<file path="src/rtl/ace_snoop_responder.sv">
`default_nettype none
// ==========================================================================
// ace_snoop_responder: ACE AC/CR/CD snoop responder with tag lookup, line
// streaming through a 2-entry CD FIFO and a trailing cache state update.
// Revision: 1.0
// ==========================================================================
module ace_snoop_responder #(
  parameter int AddrWidth = 64,
  parameter int DataWidth = 64,
  parameter int LineBeats = 4
) (
  input  logic                         clk_i,
  input  logic                         rst_ni,
  input  logic                         ac_valid_i,
  output logic                         ac_ready_o,
  input  logic [AddrWidth-1:0]         ac_addr_i,
  input  logic [3:0]                   ac_snoop_i,
  input  logic [2:0]                   ac_prot_i,
  output logic                         cr_valid_o,
  input  logic                         cr_ready_i,
  output logic [4:0]                   cr_resp_o,
  output logic                         cd_valid_o,
  input  logic                         cd_ready_i,
  output logic [DataWidth-1:0]         cd_data_o,
  output logic                         cd_last_o,
  output logic                         lk_req_o,
  input  logic                         lk_gnt_i,
  output logic [AddrWidth-1:0]         lk_addr_o,
  input  logic                         lk_rvalid_i,
  input  logic                         lk_hit_i,
  input  logic                         lk_dirty_i,
  input  logic                         lk_shared_i,
  output logic                         rd_req_o,
  output logic [$clog2(LineBeats)-1:0] rd_beat_o,
  input  logic [DataWidth-1:0]         rd_data_i,
  output logic                         upd_valid_o,
  input  logic                         upd_ready_i,
  output logic                         upd_invalidate_o,
  output logic                         upd_clean_o,
  output logic                         upd_make_shared_o
);

  localparam int BeatW = $clog2(LineBeats);

  typedef enum logic [2:0] {
    IDLE    = 3'd0,
    LOOKUP  = 3'd1,
    LK_RESP = 3'd2,
    CR      = 3'd3,
    DATA    = 3'd4,
    UPDATE  = 3'd5
  } state_t;

  state_t               state, state_nxt;
  logic [AddrWidth-1:0] addr_q;
  logic [3:0]           snoop_q;
  logic [2:0]           prot_q_unused;
  logic [4:0]           resp_q;
  logic                 inv_q, cln_q, mks_q;
  logic [BeatW:0]       rd_cnt;
  logic                 rd_inflight;
  logic [BeatW-1:0]     cd_cnt;
  logic [DataWidth-1:0] fifo_mem [2];
  logic                 wr_ptr, rd_ptr;
  logic [1:0]           fifo_cnt;

  logic dt, pd, is_sh, sup, act_inv, act_cln, act_mks;
  logic ac_hs, cr_hs, cd_pop, push, any_act;
  logic [2:0] occ_after;

  // Response/action decode from the latched snoop code and the lookup result.
  always_comb begin
    sup     = 1'b1;
    dt      = 1'b0;
    pd      = 1'b0;
    is_sh   = 1'b0;
    act_inv = 1'b0;
    act_cln = 1'b0;
    act_mks = 1'b0;
    case (snoop_q)
      4'b0000: begin dt = 1'b1; is_sh = 1'b1; end
      4'b0001, 4'b0010, 4'b0011: begin
        dt = 1'b1; pd = lk_dirty_i; is_sh = 1'b1;
        act_mks = 1'b1; act_cln = lk_dirty_i;
      end
      4'b0111: begin dt = 1'b1; pd = lk_dirty_i; act_inv = 1'b1; end
      4'b1001: begin dt = lk_dirty_i; pd = lk_dirty_i; act_inv = 1'b1; end
      4'b1000: begin dt = lk_dirty_i; pd = lk_dirty_i; is_sh = 1'b1; act_cln = lk_dirty_i; end
      4'b1101: act_inv = 1'b1;
      default: sup = 1'b0;
    endcase
  end

  assign ac_hs   = ac_valid_i && ac_ready_o;
  assign cr_hs   = cr_valid_o && cr_ready_i;
  assign cd_pop  = cd_valid_o && cd_ready_i;
  assign push    = rd_inflight;
  assign any_act = inv_q || cln_q || mks_q;

  assign ac_ready_o = (state == IDLE);
  assign lk_req_o   = (state == LOOKUP);
  assign lk_addr_o  = addr_q;
  assign cr_valid_o = (state == CR);
  assign cr_resp_o  = resp_q;

  // Occupancy counts the beat leaving this cycle so the line can stream 1 beat/cycle.
  assign occ_after = {1'b0, fifo_cnt} + {2'b00, rd_inflight} - {2'b00, cd_pop};
  assign rd_req_o  = (state == DATA) && !rd_cnt[BeatW] && (occ_after < 3'd2);
  assign rd_beat_o = rd_cnt[BeatW-1:0];

  assign cd_valid_o = (fifo_cnt != 2'd0);
  assign cd_data_o  = fifo_mem[rd_ptr];
  assign cd_last_o  = cd_valid_o && (cd_cnt == BeatW'(LineBeats - 1));

  assign upd_valid_o       = (state == UPDATE);
  assign upd_invalidate_o  = (state == UPDATE) && inv_q;
  assign upd_clean_o       = (state == UPDATE) && cln_q;
  assign upd_make_shared_o = (state == UPDATE) && mks_q;

  always_comb begin
    state_nxt = state;
    case (state)
      IDLE:    if (ac_hs) state_nxt = LOOKUP;
      LOOKUP:  if (lk_gnt_i) state_nxt = LK_RESP;
      LK_RESP: if (lk_rvalid_i) state_nxt = CR;
      CR: begin
        if (cr_hs) begin
          if (resp_q[0])    state_nxt = DATA;
          else if (any_act) state_nxt = UPDATE;
          else              state_nxt = IDLE;
        end
      end
      DATA:    if (cd_pop && cd_last_o) state_nxt = any_act ? UPDATE : IDLE;
      UPDATE:  if (upd_ready_i) state_nxt = IDLE;
      default: state_nxt = IDLE;
    endcase
  end

  always_ff @(posedge clk_i or negedge rst_ni) begin
    if (!rst_ni) begin
      state         <= IDLE;
      addr_q        <= '0;
      snoop_q       <= '0;
      prot_q_unused <= '0;
      resp_q        <= '0;
      inv_q         <= 1'b0;
      cln_q         <= 1'b0;
      mks_q         <= 1'b0;
    end else begin
      state <= state_nxt;
      if (ac_hs) begin
        addr_q        <= ac_addr_i;
        snoop_q       <= ac_snoop_i;
        prot_q_unused <= ac_prot_i;
      end
      if ((state == LK_RESP) && lk_rvalid_i) begin
        if (lk_hit_i && sup) begin
          resp_q <= {!lk_shared_i, is_sh, pd, 1'b0, dt};
          inv_q  <= act_inv;
          cln_q  <= act_cln;
          mks_q  <= act_mks;
        end else begin
          resp_q <= '0;
          inv_q  <= 1'b0;
          cln_q  <= 1'b0;
          mks_q  <= 1'b0;
        end
      end
    end
  end

  // Read issue and CD FIFO; counters restart on every CR handshake.
  always_ff @(posedge clk_i or negedge rst_ni) begin
    if (!rst_ni) begin
      rd_cnt      <= '0;
      rd_inflight <= 1'b0;
      cd_cnt      <= '0;
      fifo_mem[0] <= '0;
      fifo_mem[1] <= '0;
      wr_ptr      <= 1'b0;
      rd_ptr      <= 1'b0;
      fifo_cnt    <= 2'd0;
    end else begin
      rd_inflight <= rd_req_o;
      if (cr_hs) begin
        rd_cnt <= '0;
        cd_cnt <= '0;
      end else begin
        if (rd_req_o) rd_cnt <= rd_cnt + 1'b1;
        if (cd_pop)   cd_cnt <= cd_cnt + 1'b1;
      end
      if (push) begin
        fifo_mem[wr_ptr] <= rd_data_i;
        wr_ptr           <= ~wr_ptr;
      end
      if (cd_pop) rd_ptr <= ~rd_ptr;
      case ({push, cd_pop})
        2'b10:   fifo_cnt <= fifo_cnt + 2'd1;
        2'b01:   fifo_cnt <= fifo_cnt - 2'd1;
        default: fifo_cnt <= fifo_cnt;
      endcase
    end
  end

endmodule
`default_nettype wire

</file>
<file path="config.mk">
export PLATFORM = ihp-sg13g2
export DESIGN_NAME = ace_snoop_responder
export DESIGN_NICKNAME = d
export VERILOG_FILES = /design/src/rtl/ace_snoop_responder.sv
export SDC_FILE = /design/constraint.sdc
export NUM_CORES = 1
export LEC_CHECK = 0
export BUFFER_PORTS_ARGS = -buffer_cell sg13g2_buf_2
export CAP_MARGIN = 20
export CORE_UTILIZATION = 43
export DETAILED_ROUTE_END_ITERATION = 16
export GPL_ROUTABILITY_DRIVEN = 0
export PLACE_DENSITY = 0.69
export SYNTH_ARGS = -nofsm -noshare
export SYNTH_HDL_FRONTEND = slang
export SYNTH_SLANG_ARGS = --single-unit
</file>
<file path="constraint.sdc">
create_clock -name clk_i -period 1 [get_ports clk_i]
set_input_delay 0 -clock clk_i [delete_from_list [all_inputs] [get_ports clk_i]]
set_output_delay 0 -clock clk_i [all_outputs]
set_load 0.03 [all_outputs]
</file>
## Yosys cells after proc, flatten, opt, wreduce, memory -nomap -nowiden

Index checks and enable logic that the tools add are counted.

- Logic and storage cells: 113
- Register bits after elaboration: 217

- Muxes and demuxes: 31
- Bitwise operators: 4
- Add/sub/neg operators: 6
- Equal/unequal tests: 21
- Reductions and logical operators: 32
- $lt $le $gt $ge: 4

Operators by type and width:

| operator | number |
|---|---|
| $mux 64 | 4 |
| $bwmux 128 | 1 |
| $demux 64 s1 | 1 |
| $mux 3 | 10 |
| $pmux 3 s6 | 1 |
| $logic_and 1x1->1 | 13 |
| $eq 4x4->1 const B | 3 |
| $ne 2x1->1 const B | 5 |
| $reduce_or 5->1 | 2 |
| $mux 1 | 9 |
| $eq 4x2->1 const B | 2 |
| $reduce_bool 2->1 | 4 |
| $reduce_or 8->1 | 1 |
| $eq 3x2->1 const B | 2 |
| $eq 3x3->1 const B | 2 |
| $reduce_and 6->1 | 1 |
| $reduce_or 3->1 | 2 |
| $reduce_or 6->1 | 1 |
| $mux 5 | 1 |
| $add 2x1->2 const B | 2 |
| $eq 2x2->1 const B | 2 |
| $eq 4x1->1 const B | 1 |
| $eq 4x3->1 const B | 1 |
| $ge 2x2->1 const B | 2 |
| other kinds (20) | 25 |

## Longest topological paths before layout

Gate-level depths: netlist (run 1).

- Word-level depth: 7
- Gate-level depth with buffers: 8

## Least setup slack after synthesis (run 1)

Ideal clock, no wire load.

- Path kind: register to register
- Start: reg state[1]
- End: reg rd_inflight (netlist: push)
- Stages on the path, launching flop included: 6
- Setup time: 0.199 ns
- Setup slack: -0.075 ns
- Buffers on the path: 1
- Arrival: 0.876 ns
- Clock period less this slack: 1.075 ns
- Path through: dfrbpq_1 buf_16 nand2b_2 nor2_2 nand3_1 nor2_1

- Longest elaborated chain between the ends: 3

Ends and longest elaborated chain:

| item | line | source |
|---|---|---|
| start: declaration | 54 | `state_t state, state_nxt;` |
| start signal: assignment | 150 | `state <= state_nxt;` |
| $eq 3x3->1 | 108 | `assign rd_req_o = (state == DATA) && !rd_cnt[BeatW] && (occ_after < 3'd2);` |
| $logic_and 1x1->1 (2 in a row) | 108 |  |
| named net rd_req_o | 33 | `output logic rd_req_o,` |
| end signal: assignment | 184 | `rd_inflight <= rd_req_o;` |
| end: declaration | 61 | `logic rd_inflight;` |

The timed path passes the listed nets, and every way through them passes these cells.
A chain may end at the register's enable or synchronous reset.

## Worst setup path after layout (run 1)

- Start: reg rd_inflight (netlist: push)
- End: out rd_req_o

- Longest elaborated chain between the ends: 4

Ends and longest elaborated chain:

| item | line | source |
|---|---|---|
| $add 2x1->3 | 107 | `assign occ_after = {1'b0, fifo_cnt} + {2'b00, rd_inflight} - {2'b00, cd_pop};` |
| $sub 3x1->3 | 107 |  |
| $lt 3x2->1 | 108 |  |
| $logic_and 1x1->1 | 108 |  |
| end: declaration | 33 |  |

No other way between the ends.

==> flow_summary.yaml, run 1 <==
status:
  status: "finished with violations"
  violations: "setup timing"
clock_network:
  clk_pin_slew_ps: 30
  cts_made_buffers: 32
  cts_tree: "built"
  cts-htree-levels: 2
  clockBufferDepth: 3
  cts.sinks: 216
  clock_latency_ps: 300
  cts.root.buffer_cell: "buf_8"
worst_setup_path:
  worstPathArrival_ps: 1080
  end_kind: "primary output"
  required_ps: 1000
  cp_slowest_cell: "dfrbpq_2"
  start_kind: "register"
  crit_chain: "nor2b_2 > o21ai_1 > nand3_1 > buf_1 > nor2_2 > buf_8"
  cp_max_fo: 3
  crit_type: "register to primary output"
  slowest_delay_ps: 190
power_and_ir_drop:
  p_total_mw: 39.9
  p_leak_nw: 1100
  power_density_mw_per_mm2: 1580
  vdd_drop_max_v: 0.0248
route:
  dr.pass1.iters: 4
  drc: 0
  drt_iter0_drc: 222
  viasPerCell: 5.66
  via_count: 6652
  routed_wl_um: 38200
  wl_per_cell_um: 32.5
  final_antenna_net_count: 0
floorplanning:
  num_io_pins: 291
  initial_utilization: 0.442
  tap_cells: 0
  core_region_area_mm2: 0.0380
  dieHeight_um: 233
  die_w_um: 233
  dieArea_mm2: 0.0542
  rows: 51
yosys:
  ys_types: 33
  seq_area_frac_synth: 0.629
  yosys.area.top_type: "dfrbpq_1"
  synth.avg_cell_area_um2: 26.8
  syn_inst: 627
  synth.cell_area_mm2: 0.0168
  synth-seq-cells: 216
  ys.warnings.count: 1
  synth_area_leaders: "dfrbpq_1 (63%), mux2_1 (28%), buf_2 (1.2%)"
  yosys.area.top_type_share: 0.629
  syn-num-nets: 773
final_layout:
  final_area_mm2: 0.0253
  nets: 1323
  fillers: 1530
  layout-drive-gt1-share: 0.366
  area_growth_pct: 50.2
  diodes: 0
  fin_cells: 1176
sta:
  drv_fanout: 0
  worstMarginPinSlew_ps: 234
  slew_headroom: 0.907
  hold_viol: 0
  period_share: 1.08
  fin_skew_ps: 7.58
  fmax_mhz: 924
  report.final.slew_viol_count: 0
  setup_violations: 38
  rsz0062_at_grt: "yes"
  period_needed_ps: 1080
  finalWorstSetupSlack_ps: -81.7
global_routing:
  globalRouteOverflowTotal: 0
  track_usage: 0.0899
  grt_pass1_vias: 7535
  grt_pass1_wl_um: 56300
  grt_max_degree: 9
  grt_antenna_before_repair: 0
placed_design:
  io_buffers: 286
  placed_cell_area_mm2: 0.0203
  hpwl_um: 26500
  dp.cells: 990
job:
  drv_cap: 0
worst_hold_path:
  hold_class: "input pin to register"
[critical path: cells and delay by family (launching register included)]
kind,cells,cell delay (ps)
compound gates,1,120
simple gates,3,280
flops,1,190
buf+inv,2,200
[power by group]
part / internal (mW) / total [mW] / switching [mW]
clock network: 4.41 / 6.77 / 2.36
registers: 17.0 / 18.4 / 1.46
logic: 8.12 / 14.7 / 6.60
[sequential cells by signal, indices dropped and copies added, names as in the netlist]
signal     flops
snoop_q        4
inv_q          1
cd_cnt         2
fifo_mem     128
wr_ptr         1
cr_resp_o      4
push           1
rd_ptr         1
cln_q          1
state          3
lk_addr_o     64
mks_q          1
fifo_cnt       2
rd_cnt         3
[synth_stat cells (all sizes together)]
cell	n
xor2	3
inv	11
mux2	262
nor2b	7
nor4	4
a22oi	4
xnor2	2
nand4	1
and2	6
or2	2
a21oi	4
nor2	12
nand3	9
a21o	4
nand3b	1
dfrbpq	216
and3	1
tielo	1
nand2	10
o21ai	17
nand2b	3
or3	1
buf	41
nor3	5
[cells in the final DEF (no fill, tap or decap), drive strengths merged]
cell type,instances
a21o,4
a21oi,4
a22oi,4
and2,6
and3,1
buf,452
dfrbpq,216
dlygate4sd3,138
inv,11
mux2,262
nand2,10
nand2b,3
nand3,9
nand3b,1
nand4,1
nor2,12
nor2b,7
nor3,5
nor4,4
o21ai,17
or2,2
or3,1
tielo,1
xnor2,2
xor2,3
[layout make-up]
cell class | instances | area, µm² | share of cell area
inverter | 11 | 65.3 | 0.00259
multi-input combinational | 358 | 5740 | 0.227
sequential | 216 | 10600 | 0.419
timing repair buffer | 557 | 7460 | 0.295
tie | 1 | 7.26 | 0.000287
clock buffer | 33 | 1390 | 0.0550
[what timing repair did]
| action | 4_1_cts | 5_1_grt |
|---|---|---|
| pin swaps | 9 | 14 |
| hold endpoints to repair | 207 | 0 |
| setup endpoints to repair | 72 | 164 |
| gates resized for setup | 115 | 73 |
| setup buffers | 22 | 8 |
| hold buffers | 138 | 0 |
| gates cloned | 0 | 0 |
[path summary, 6_finish.rpt]
check | from | to | slack (ps) | depth (start not counted)
min in group asynchronous | rst_ni | fifo_mem[46]$_DFFE_PN0P_ | 50 | 2
max | push$_DFF_PN0_ | rd_req_o | -80 | 6
min reg2reg | wr_ptr$_DFFE_PN0P_ | wr_ptr$_DFFE_PN0P_ | 300 | 1
max reg2reg | state[2]$_DFFE_PN0P_ | lk_addr_o[24]$_DFFE_PN0P_ | -20 | 7
min | cd_ready_i | fifo_cnt[0]$_DFFE_PN0P_ | 10 | 4
max in group asynchronous | rst_ni | lk_addr_o[40]$_DFFE_PN0P_ | 570 | 4
[through the flow]
| stage | utilization | hold WS [ps] | setup WS (ps) | TNS, ps |
|---|---|---|---|---|
| floorplan | - | 97.0 | 24.4 | 0 |
| global placement | 0.533 | 192 | 0.926 | 0 |
| detailed placement | 0.533 | 193 | 7.98 | 0 |
| CTS | 0.652 | 1.32 | -112 | -2570 |
| global route | 0.664 | 17.6 | -162 | -7320 |
| finish | 0.664 | 11.4 | -81.7 | -956 |
[cell families (layout without fill, tap and decap cells)]
kind of cell           after synthesis  in the layout  share of synthesized area
AND/OR/NAND/NOR                     62             62                     0.0337
other                                1              1                   0.000432
AO/OA/AOI/OAI                       29             29                     0.0169
XOR/XNOR                             5              5                    0.00432
buffers and inverters               52            601                     0.0325
multiplexers                       262            262                      0.283
flip-flops                         216            216                      0.629
[per-layer routing]
metal	routed length [µm]	GRT usage	vias to the layer above
Metal5	0	0	-
Metal4	241	0	0
Metal3	17800	0.152	48
Metal2	20200	0.213	3110
Metal1	-	-	3494
(Power assumes the default switching activity.)
==> inputs of run 2 (changes only) <==
--- a/config.mk
+++ b/config.mk
@@ -11,6 +11,7 @@
 export DETAILED_ROUTE_END_ITERATION = 16
 export GPL_ROUTABILITY_DRIVEN = 0
 export PLACE_DENSITY = 0.69
+export SKIP_LAST_GASP = 1
 export SYNTH_ARGS = -nofsm -noshare
 export SYNTH_HDL_FRONTEND = slang
 export SYNTH_SLANG_ARGS = --single-unit
==> flow_summary.yaml, run 2 (synthesis results as in run 1) <==
status:
  status: "finished with violations"
  violations: "setup timing"
sta:
  report.final.slew_viol_count: 0
  fmax_mhz: 921
  worstMarginPinSlew_ps: 232
  fin_skew_ps: 7.38
  slew_headroom: 0.907
  setup_violations: 40
  hold_viol: 0
  finalWorstSetupSlack_ps: -85.3
  drv_fanout: 0
  period_share: 1.09
  period_needed_ps: 1090
  rsz0062_at_grt: "yes"
worst_setup_path:
  crit_chain: "nor2b_2 > o21ai_1 > nand3_1 > buf_1 > nor2_2 > buf_8"
  start_kind: "register"
  crit_type: "register to primary output"
  end_kind: "primary output"
  cp_slowest_cell: "dfrbpq_2"
  required_ps: 1000
  cp_max_fo: 3
  slowest_delay_ps: 190
  worstPathArrival_ps: 1090
route:
  viasPerCell: 5.73
  via_count: 6746
  final_antenna_net_count: 0
  dr.pass1.iters: 4
  drt_iter0_drc: 266
  wl_per_cell_um: 33.1
  drc: 0
  routed_wl_um: 39000
clock_network:
  clk_pin_slew_ps: 30
  cts_tree: "built"
  clock_latency_ps: 300
  cts_made_buffers: 32
  clockBufferDepth: 3
  cts-htree-levels: 2
  cts.sinks: 216
  cts.root.buffer_cell: "buf_8"
worst_hold_path:
  hold_class: "input pin to register"
floorplanning:
  rows: 51
  num_io_pins: 291
  core_region_area_mm2: 0.0380
  dieHeight_um: 233
  initial_utilization: 0.442
  die_w_um: 233
  dieArea_mm2: 0.0542
  tap_cells: 0
final_layout:
  regMostFlops: "fifo_mem"
  layout_common_cells: "mux2_1 (256), buf_2 (244), dfrbpq_1 (212), dlygate4sd3_1 (138), buf_4 (64)"
  final_common_cell: "mux2_1"
  largest_reg_flops: 128
  area_growth_pct: 50.5
  diodes: 0
  layout-drive-gt1-share: 0.364
  nets: 1325
  fin_util: 0.666
power_and_ir_drop:
  p_total_mw: 40.1
  p_leak_nw: 1100
  combPwrFrac: 0.370
  vdd_drop_max_v: 0.0263
  p_sw_mw: 10.5
  p_seq_frac: 0.460
  power_density_mw_per_mm2: 1580
  p_clk_frac: 0.169
  swShare: 0.262
  p_int_mw: 29.6
placed_design:
  io_buffers: 286
  hpwl_um: 26500
global_routing:
  grt_pass1_vias: 7504
  grt_antenna_before_repair: 0
  grt_max_degree: 9
  grt_pass1_wl_um: 56600
  track_usage: 0.0905
  globalRouteOverflowTotal: 0
job:
  drv_cap: 0
==> run 2: cell count changes in the layout (fill, tap and decap cells not counted) <==
cell,delta
nor4_1,+2
dfrbpq_2,-1
buf_1,-1
dfrbpq_1,+1
buf_2,-1
nand2_1,+1
buf_4,-1
nor4_2,-2
buf_8,+5
nand2_2,-1
==> run 2: worst max-delay path: cells and delay by family (launching register included) <==
family	cells	cell delay, ps
AND/OR/NAND/NOR	3	290
flip-flops	1	190
AO/OA/AOI/OAI	1	120
buffers and inverters	2	200
==> run 2: power by group through the flow <==
stage	combinational, mW	sequential, mW	clock [mW]
2_1_floorplan	6.82	19.2	0
3_3_place_gp	11.8	18.4	0
3_5_place_dp	11.9	18.4	0
4_1_cts	13.6	18.4	6.83
5_1_grt	15.6	18.8	7.15
6_report	14.9	18.5	6.79
==> run 2: cell type report <==
type                    count  area, µm²
fillers                  1520      12700
flip-flops and latches    216      10600
repair buffers            559       7540
multi-input cells         358       5720
clock buffers              33       1390
inverters                  11       65.3
tie cells                   1       7.26
==> run 2: worst paths after layout <==
| kind | startpoint | end | slack (ps) | depth (start not counted) |
|---|---|---|---|---|
| worst max-delay path | push$_DFF_PN0_ | rd_req_o | -90 | 6 |
| worst min-delay path | cd_ready_i | fifo_cnt[0]$_DFFE_PN0P_ | 10 | 4 |
| worst max register to register | state[2]$_DFFE_PN0P_ | lk_addr_o[24]$_DFFE_PN0P_ | -10 | 7 |
| worst min register to register | wr_ptr$_DFFE_PN0P_ | wr_ptr$_DFFE_PN0P_ | 290 | 1 |
| max in group asynchronous | rst_ni | lk_addr_o[40]$_DFFE_PN0P_ | 570 | 4 |
| min in group asynchronous | rst_ni | fifo_mem[46]$_DFFE_PN0P_ | 40 | 2 |
==> run 2: timing repair <==
item | CTS | global route
setup endpoints to repair | 72 | 195
pin swaps | 7 | 11
setup buffers | 22 | 9
endpoints found under the hold margin | 207 | 0
hold buffers | 138 | 0
resized for setup | 95 | 95
==> run 2: per-layer routing <==
| layer | track usage | vias to the layer above | routed length, µm |
|---|---|---|---|
| Metal3 | 0.151 | 74 | 17900 |
| Metal2 | 0.217 | 3173 | 20700 |
| Metal4 | 0 | 0 | 391 |
| Metal5 | 0 | - | 0 |
| Metal1 | - | 3499 | - |
==> run 2: per-stage QoR <==
stage | hold WS [ps] | worst slack, ps | TNS, ps | instance area (µm²) | instances
6_report | 12.9 | -85.3 | -1090 | 25300 | 1178
5_1_grt | 18.3 | -165 | -7510 | 25300 | 1178
4_1_cts | 1.32 | -112 | -4120 | 24700 | 1182
3_5_place_dp | 193 | 7.98 | 0 | 20300 | 990
3_3_place_gp | 192 | 0.926 | 0 | 20300 | 990
2_1_floorplan | 97.0 | 24.4 | 0 | 16800 | 627
==> inputs of run 3 (changes only) <==
--- a/config.mk
+++ b/config.mk
@@ -11,7 +11,7 @@
 export DETAILED_ROUTE_END_ITERATION = 16
 export GPL_ROUTABILITY_DRIVEN = 0
 export PLACE_DENSITY = 0.69
-export SKIP_LAST_GASP = 1
+export RECOVER_POWER = 25
 export SYNTH_ARGS = -nofsm -noshare
 export SYNTH_HDL_FRONTEND = slang
 export SYNTH_SLANG_ARGS = --single-unit
==> flow_summary.yaml, run 3 (synthesis results as in run 1) <==
final_layout:
  final_area_mm2: 0.0252
  layout_common_cells: "mux2_1 (256), buf_2 (236), dfrbpq_1 (211), dlygate4sd3_1 (138)"
  diodes: 0
  fin_util: 0.662
  largest_reg_flops: 128
  layout-drive-gt1-share: 0.354
  final_common_cell: "mux2_1"
  area_growth_pct: 49.7
  regMostFlops: "fifo_mem"
  fin_cells: 1176
  nets: 1323
power_and_ir_drop:
  power_density_mw_per_mm2: 1590
  p_leak_nw: 1100
  p_total_mw: 39.9
  vdd_drop_max_v: 0.0248
worst_setup_path:
  crit_buf_inv: 2
  cp_slowest_cell: "dfrbpq_2"
  required_ps: 1000
  cp_max_fo: 3
  r2r-end: "lk_addr_o[24]$_DFFE_PN0P_"
  cp_top_family: "simple AND/OR/NAND/NOR gates"
  crit_type: "register to primary output"
  r2r_start: "state[2]$_DFFE_PN0P_"
  ff2ff_path_depth: 7
  worstPathArrival_ps: 1080
  crit_chain: "nor2b_2 > o21ai_1 > nand3_1 > buf_1 > nor2_2 > buf_8"
  end_kind: "primary output"
  worstSetupStartpoint: "push$_DFF_PN0_"
  slowest_delay_ps: 190
  start_kind: "register"
  r2r_slack_ps: -20
route:
  viasPerCell: 5.66
  wl_metal4_um: 307
  top_layer: "Metal4"
  wl_per_cell_um: 32.4
  final_antenna_net_count: 0
  drt_iter0_drc: 230
  dr.pass1.iters: 4
  metal2_length_um: 20100
  via_count: 6658
  routed_wl_um: 38200
  drc: 0
  dr_wl_metal3_um: 17800
placed_design:
  placed_cell_area_mm2: 0.0203
  place_ws_ps: 7.98
  dp.cells: 990
  io_buffers: 286
  hpwl_um: 26500
worst_hold_path:
  whs_endpoint: "fifo_cnt[0]$_DFFE_PN0P_"
  hold_class: "input pin to register"
  hp-start: "cd_ready_i"
  worstHoldPathCells: 4
sta:
  period_needed_ps: 1080
  report.final.slew_viol_count: 0
  slew_headroom: 0.907
  drv_fanout: 0
  fin_skew_ps: 8.84
  hold_viol: 0
  tns_ps: -967
  hold-worst-slack_ps: 9.98
  fmax_mhz: 925
  period_share: 1.08
  rsz0062_at_grt: "yes"
  setup_violations: 36
  finalWorstSetupSlack_ps: -80.8
  worstMarginPinSlew_ps: 234
floorplanning:
  dieArea_mm2: 0.0542
  dieHeight_um: 233
  core_region_area_mm2: 0.0380
  num_io_pins: 291
  rows: 51
  die_w_um: 233
  initial_utilization: 0.442
  tap_cells: 0
global_routing:
  grt_max_degree: 9
  globalRouteOverflowTotal: 0
  grt_pass1_wl_um: 56300
  grt_pass1_vias: 7535
  track_usage: 0.0899
  grt_antenna_before_repair: 0
status:
  status: "finished with violations"
  violations: "setup timing"
clock_network:
  clk_pin_slew_ps: 30
  cts_made_buffers: 32
  cts.sinks: 216
  cts-htree-levels: 2
  cts_tree: "built"
  cts.root.buffer_cell: "buf_8"
  clockBufferDepth: 3
  clock_latency_ps: 300
job:
  drv_cap: 0
## run 3: cell types whose count changed in the layout (fill, tap and decap cells not counted)
cell / change
dfrbpq_2: +1
nand2_2: +1
nor4_2: +2
dfrbpq_1: -1
nand2_1: -1
nor4_1: -2
buf_1: +15
buf_2: -8
buf_8: -9
## run 3: worst max path at each step
stage	end	depth (start not counted)	slack [ps]
after floorplan	rd_cnt[2]$_DFFE_PN0P_	6	20
after global placement	lk_addr_o[3]$_DFFE_PN0P_	5	0.9
after detailed placement	lk_addr_o[4]$_DFFE_PN0P_	5	8
after CTS	rd_req_o	6	-110
after global routing	rd_req_o	7	-160
final	rd_req_o	6	-80
## run 3: what timing repair did
action                     CTS  global route
hold buffers               138             0
setup buffers               22             8
hold endpoints to repair   207             0
setup endpoints to repair   72           164
resized for setup          115            73
pin swaps                    9            14
## run 3: final cells by class
type	instances	area [µm²]
Multi-Input combinational cell	358	5740
Clock buffer	33	1390
Inverter	11	65.3
Fill cell	1540	12900
Timing Repair Buffer	557	7370
Sequential cell	216	10600
Tie cell	1	7.26
## run 3: worst register-to-register path, stage delays in order (launching register included)
cell,delay (ps)
dfrbpq_2,190
buf_2,90
nor2_2,60
nand3_1,110
buf_4,110
buf_4,100
buf_8,90
mux2_1,140
## run 3: metal layers
| layer | track usage | up-vias |
|---|---|---|
| Metal1 | - | 3495 |
| Metal4 | 0 | 0 |
| Metal3 | 0.152 | 49 |
| Metal2 | 0.213 | 3114 |
| Metal5 | 0 | - |
## run 3: where the power goes
| part | internal (mW) | switching [mW] |
|---|---|---|
| sequential | 17.0 | 1.46 |
| clock | 4.41 | 2.37 |
| combinational | 8.10 | 6.59 |
